--- src/rtl/instr_issue.sv ---
// rtl/instr_issue.sv - fetch/issue sequencer: fetches one instruction, holds its fields until accepted, then steps the pc.
// Optional FETCH_STALL_CNT_EN adds a saturating stall_cnt output counting FETCH cycles without imem_ack.
module instr_issue (
    input  logic        clk,
    input  logic        reset,
    input  logic        start,
    output logic        imem_req,
    output logic [31:0] imem_addr,
    input  logic        imem_ack,
    input  logic [31:0] imem_data,
    output logic [5:0]  opcode,
    output logic [5:0]  funct,
    output logic [4:0]  rs,
    output logic [4:0]  rt,
    output logic [4:0]  rd,
    output logic [15:0] imm16,
    output logic        issue_valid,
    input  logic        issue_ready,
    input  logic        jump,
    input  logic        branch,
    input  logic        zero,
    output logic [31:0] pc,
    output logic        halted
`ifdef FETCH_STALL_CNT_EN
    ,
    output logic [15:0] stall_cnt
`endif
);

    typedef enum logic [1:0] {
        IDLE  = 2'd0,
        FETCH = 2'd1,
        ISSUE = 2'd2,
        HALT  = 2'd3
    } state_t;

    localparam logic [5:0] OPC_HALT = 6'h3F;

    state_t      state_q, state_d;
    logic [31:0] pc_q, pc_d;
    logic [31:0] instr_q, instr_d;
    logic [31:0] pc4;
    logic [31:0] br_off;
    logic        accept;

    always_ff @(posedge clk or posedge reset) begin
        if (reset) begin
            state_q <= IDLE;
            pc_q    <= 32'h0000_0000;
            instr_q <= 32'h0000_0000;
        end else begin
            state_q <= state_d;
            pc_q    <= pc_d;
            instr_q <= instr_d;
        end
    end

    assign pc4    = pc_q + 32'd4;
    assign br_off = {{14{instr_q[15]}}, instr_q[15:0], 2'b00};
    assign accept = (state_q == ISSUE) && issue_ready;

    always_comb begin
        state_d = state_q;
        pc_d    = pc_q;
        instr_d = instr_q;
        unique case (state_q)
            IDLE: begin
                if (start) begin
                    state_d = FETCH;
                end
            end
            FETCH: begin
                if (imem_ack) begin
                    instr_d = imem_data;
                    state_d = ISSUE;
                end
            end
            ISSUE: begin
                if (accept) begin
                    // A halt instruction freezes the pc at its own address.
                    if (instr_q[31:26] == OPC_HALT) begin
                        state_d = HALT;
                    end else begin
                        state_d = FETCH;
                        if (jump) begin
                            pc_d = {pc4[31:28], instr_q[25:0], 2'b00};
                        end else if (branch && zero) begin
                            pc_d = pc4 + br_off;
                        end else begin
                            pc_d = pc4;
                        end
                    end
                end
            end
            HALT: begin
                state_d = HALT;
            end
            default: begin
                state_d = IDLE;
            end
        endcase
    end

    assign imem_req    = (state_q == FETCH);
    assign imem_addr   = pc_q;
    assign issue_valid = (state_q == ISSUE);
    assign halted      = (state_q == HALT);
    assign pc          = pc_q;

    assign opcode = instr_q[31:26];
    assign rs     = instr_q[25:21];
    assign rt     = instr_q[20:16];
    assign rd     = instr_q[15:11];
    assign imm16  = instr_q[15:0];
    assign funct  = instr_q[5:0];

`ifdef FETCH_STALL_CNT_EN
    logic [15:0] stall_cnt_q, stall_cnt_d;

    always_ff @(posedge clk or posedge reset) begin
        if (reset) begin
            stall_cnt_q <= 16'h0000;
        end else begin
            stall_cnt_q <= stall_cnt_d;
        end
    end

    always_comb begin
        stall_cnt_d = stall_cnt_q;
        if ((state_q == FETCH) && !imem_ack && (stall_cnt_q != 16'hFFFF)) begin
            stall_cnt_d = stall_cnt_q + 16'd1;
        end
    end

    assign stall_cnt = stall_cnt_q;
`endif

endmodule
--- config.mk ---
export PLATFORM = ihp-sg13g2
export DESIGN_NAME = instr_issue
export DESIGN_NICKNAME = d
export VERILOG_FILES = /design/src/rtl/instr_issue.sv
export SDC_FILE = /design/constraint.sdc
export NUM_CORES = 1
export LEC_CHECK = 0
export BUFFER_PORTS_ARGS = -buffer_cell sg13g2_buf_4
export CAP_MARGIN = 20
export CORE_UTILIZATION = 55
export DETAILED_ROUTE_END_ITERATION = 7
export PLACE_DENSITY_LB_ADDON = 0.1
export SLEW_MARGIN = 20
export SYNTH_ARGS = -nofsm -noshare
export SYNTH_HDL_FRONTEND = slang
export SYNTH_SLANG_ARGS = --single-unit
--- constraint.sdc ---
create_clock -name clk -period 3.1 [get_ports clk]
set_input_delay 0.465 -clock clk [delete_from_list [all_inputs] [get_ports clk]]
set_output_delay 0.465 -clock clk [all_outputs]
set_load 0.01 [all_outputs]
After elaboration in Yosys (flattened, before gate mapping) --
Index checks and enable logic that the tools add are counted. W data, S select, Z words.
Cells by class: $add $sub $neg 2, eq/ne operators 7, muxes and demuxes 7, bitwise gates (word level) 1, reductions and logical operators 6
Operator list (number):
- $mux W32 | 2
- $add A32 B3 Y32 const B | 1
- $add A32 B32 Y32 | 1
- $mux W2 | 4
- $pmux W2 S4 | 1
- $eq A6 B6 Y1 const B | 1
- $reduce_and A3 Y1 | 2
- $eq A2 B2 Y1 const B | 2
- $ne A2 B1 Y1 const B | 2
- $eq A2 B1 Y1 const B | 1
- $logic_and A1 B1 Y1 | 2
- $logic_not A2 Y1 | 1
- $ne A2 B2 Y1 const B | 1
- $reduce_and A2 Y1 | 1
- $not A1 Y1 | 1
Word-level totals: flip-flop bits (word level) 66, bits of input ports 40, output and inout bits 110, logic and storage cells 26

Longest topological paths before layout --
word-level depth 4, mapped depth 18, gate-level depth less buffers 12

Worst setup path before layout --
OpenSTA, ideal clock, no wires.
path kind reg-to-reg, start reg pc_q[4], in the netlist imem_addr[4], end reg pc_q[29], in the netlist imem_addr[29], setup time 0.125 ns, data arrival time 2.324 ns, data required time 2.975 ns, setup slack 0.651 ns, cell stages (with the launch flop) 17, buffers on the path 4, period minus slack after synthesis 2.449 ns, path through dfrbpq_1 > buf_8 > nand4_1 > buf_4 > nor4_2 > xnor2_1 > xnor2_1 > a21o_2 > a21o_2 > a21o_2 > a221oi_1 > buf_2 > nand3_1 > a221oi_1 > buf_2 > o21ai_1 > xnor2_1
On the way: cells in the longest elaborated chain, start to end 4
RTL lines:
- start, declared | RTL line 40 | logic [31:0] pc_q, pc_d;
- start signal, assigned | RTL line 53 | pc_q <= pc_d;
- $add A32 B3 Y32 (*) | RTL line 58 | assign pc4 = pc_q + 32'd4;
- $add A32 B32 Y32 | RTL line 88 | pc_d = pc4 + br_off;
- $mux W32 | RTL line 87 | end else if (branch && zero) begin
- $mux W32 (*) | RTL line 85 | if (jump) begin
Mark *: on every way between the ends. The rest lies on a longest branch, timed or not. A chain may end at the register's enable or synchronous reset.

Final worst setup path --
start reg pc_q[9], in the netlist imem_addr[9], end reg pc_q[29], in the netlist imem_addr[29]
The elaborated chain is that of the path after synthesis.

==> out/metrics.yaml <==
setup_path:
  path_class: "flip-flop to flip-flop"
  endpoint_kind: "flip-flop"
  reg2reg_depth: 13
  start_kind: "flip-flop"
  path_cells: "nand4_1 -> nor4_2 -> buf_1 -> and2_1 -> xor2_1 -> a22oi_1 -> a21o_2 -> a21o_2 -> a21oi_1 -> nand3_1 -> a221oi_1 -> o21ai_1 -> xnor2_1"
  worst-path-max-fanout: 8
  cp_slowest_cell: "a221oi_1"
  slowest_delay_ns: 0.34
  worstPathRequired_ns: 3.27
  cp_common_cell: "a21o_2"
  cp_data_arrival_time_ns: 3.00
sta:
  slew_headroom_pct: 80.0
  drv_fanout: 1
  final_hold_viol_count: 0
  worst_pin_slew_ns: 0.502
  slew_violations: 0
  setup_violations: 0
  clock_skew_ns: 0.00418
  fmax_ghz: 0.354
  fin_crit_sh_pct: 91.3
  hold_ws_ns: 0.333
  period_minus_slack_ns: 2.83
  grt_setup_unrepaired: "false"
  fin_tns_setup_ns: 0
global_routing:
  grt_overflow_total: 0
  busiest_layer: "Metal2"
  grt_pass1_wl_mm: 43.6
  grt_max_degree: 17
  groute.layer.metal4.usage_pct: 0.257
  grt_pass1_vias: 6532
  grt_usage_pct: 11.8
  gr-usage-metal2_pct: 29.6
  antenna_found_initial: 0
  globalRoutemetal3Util_pct: 18.4
drt:
  wl_metal2_mm: 13.5
  wl_per_cell_um: 27.4
  drtAntennaViolNets: 0
  first_pass_iters: 5
  dr_wl_metal4_mm: 1.74
  post-route-drc-count: 0
  drtIter0Drc: 564
  viasPerCell: 6.77
  metal3WireLength_mm: 12.4
  wirelength_mm: 27.6
  via_count: 6805
clock_tree:
  cts-root-buf: "buf_8"
  clock_path_buffers: 2
  cts_hold_buf: 0
  htree_levels: 4
  clkLatencyLatePin_ns: 0.29
  cts_tree: "built"
  cts_num_sinks: 64
  cts.clk_slew.worst_paths_ns: 0.03
  cts_buffers: 17
layout:
  area_growth_pct: 21.6
  final_common_cell: "buf_4"
  nets: 1047
  drive_gt1_share_pct: 17.2
  diodes: 0
  final_util_pct: 68.6
  layout_common_cells: "buf_4 (145), buf_1 (95), o21ai_1 (87), nand2_1 (74), nor2_1 (70)"
  final_cell_area_mm2: 0.0137
synth:
  synth_compound_area_share_pct: 18.1
  synth_top_area_share_pct: 27.9
  synth-xor-area-share_pct: 4.13
  ys_seq_elements: 64
  synth-simple-area-share_pct: 28.9
  syn_area_per_cell_um2: 12.7
  synth_area_leaders: "dfrbpq_1 (28%), mux2_1 (8.7%), buf_1 (7.0%), o21ai_1 (7.0%), nand2_1 (4.8%)"
  yosys.area.top_type: "dfrbpq_1"
  synth.distinct_cells: 33
  ys_warn_count: 1
  netlist_instances: 883
  synth_mux_area_share_pct: 8.71
  synth_comb_area_leader: "simple AND/OR/NAND/NOR gates"
  ys_seq_area_share_pct: 27.9
  synth.cell_area_mm2: 0.0113
die:
  io_pins: 150
  rows: 37
  core-area_mm2: 0.0199
  die_area_mm2: 0.0317
  nWellTaps: 0
  die_y_um: 178
  start_util_pct: 56.4
  dieWidth_um: 178
place:
  port_buffers: 145
  dp_hpwl_mm: 21.9
  gp_congestion: 0.552
  dpl_cell_area_mm2: 0.0129
worst_hold_path:
  hp-class: "flip-flop to flip-flop"
  hold_depth: 1
outcome:
  violations: "fanout limit"
  run_status: "complete, but fails checks"
power_and_ir_drop:
  total_power_mw: 4.63
  leakagePower_nw: 492
  irDropWorstVdd_mv: 4.06
  powerDensity_mw_per_mm2: 338
run:
  maxCapViolCount: 0
## registers in the layout (all words and copies together), names as in the netlist
name       cells
state_q        2
instr_q       32
imem_addr     30
## metal layers
| metal | vias up | share of wire, % |
|---|---|---|
| Metal1 | 3324 | - |
| Metal2 | 3141 | 49 |
| Metal3 | 340 | 45 |
| Metal4 | 0 | 6.3 |
| Metal5 | - | 0 |
## final timing paths
check / startpoint / to / slack (ns)
worst max register to register: imem_addr[9] / imem_addr[29] / 0.27
worst min-delay path: instr_q[25] / instr_q[25] / 0.33
worst min register to register: instr_q[25] / instr_q[25] / 0.33
min in group asynchronous: reset / instr_q[31] / 0.46
max in group asynchronous: reset / imem_addr[19] / 1.92
worst max-delay path: imem_addr[9] / imem_addr[29] / 0.27
## report_power, final
part	total (mW)	switching [mW]	internal, mW
logic	1.92	1.01	0.904
clock network	1.08	0.311	0.771
registers	1.63	0.194	1.44
## cells by family (layout without fill, tap and decap cells)
group | Yosys count | in the layout
DFF | 64 | 64
AOI/OAI and AO/OA | 200 | 200
other | 1 | 4
xor gates and xnor gates | 32 | 32
muxes | 54 | 54
buffers and inverters | 178 | 297
and+or+nand+nor | 354 | 354
## synthesized netlist by cell type, drive strengths merged
cell / number
o21ai: 87
tielo: 1
or4: 5
a21o: 23
buf: 141
dfrbpq: 64
and4: 12
or3: 8
nor3: 40
or2: 13
a22oi: 22
nor2: 70
a21oi: 50
nand2b: 7
xor2: 6
nand3: 35
nand2: 74
nor4: 14
inv: 37
and2: 22
nor2b: 8
mux2: 54
and3: 12
nand3b: 9
a221oi: 18
xnor2: 26
nand4: 25
## critical path: cells and delay by family, from the launching register on
kind / cells / cell delay, ns
buf+inv: 1 / 0.20
compound gates: 6 / 1.09
simple gates: 4 / 0.90
xor+xnor: 2 / 0.24
flops: 1 / 0.26
## repair_timing
action,4_1_cts,5_1_grt
setup endpoints to repair,0,10
setup buffers,0,5
resized for setup,0,2
## metrics by stage
step,instances,setup slack [ns]
5_1_grt,1005,0.0285
4_1_cts,1000,0.219
3_5_place_dp,983,0.266
2_1_floorplan,886,0.651
6_report,1005,0.271
3_3_place_gp,983,0.312
## final cells by class
cell class / instances / area, µm²
Clock buffer: 17 / 749
Fill cell: 987 / 6250
Inverter: 37 / 201
Multi-Input combinational cell: 640 / 6750
Sequential cell: 64 / 3140
Tie cell: 4 / 29.0
Timing Repair Buffer: 243 / 2820
(Power assumes the default switching activity.)
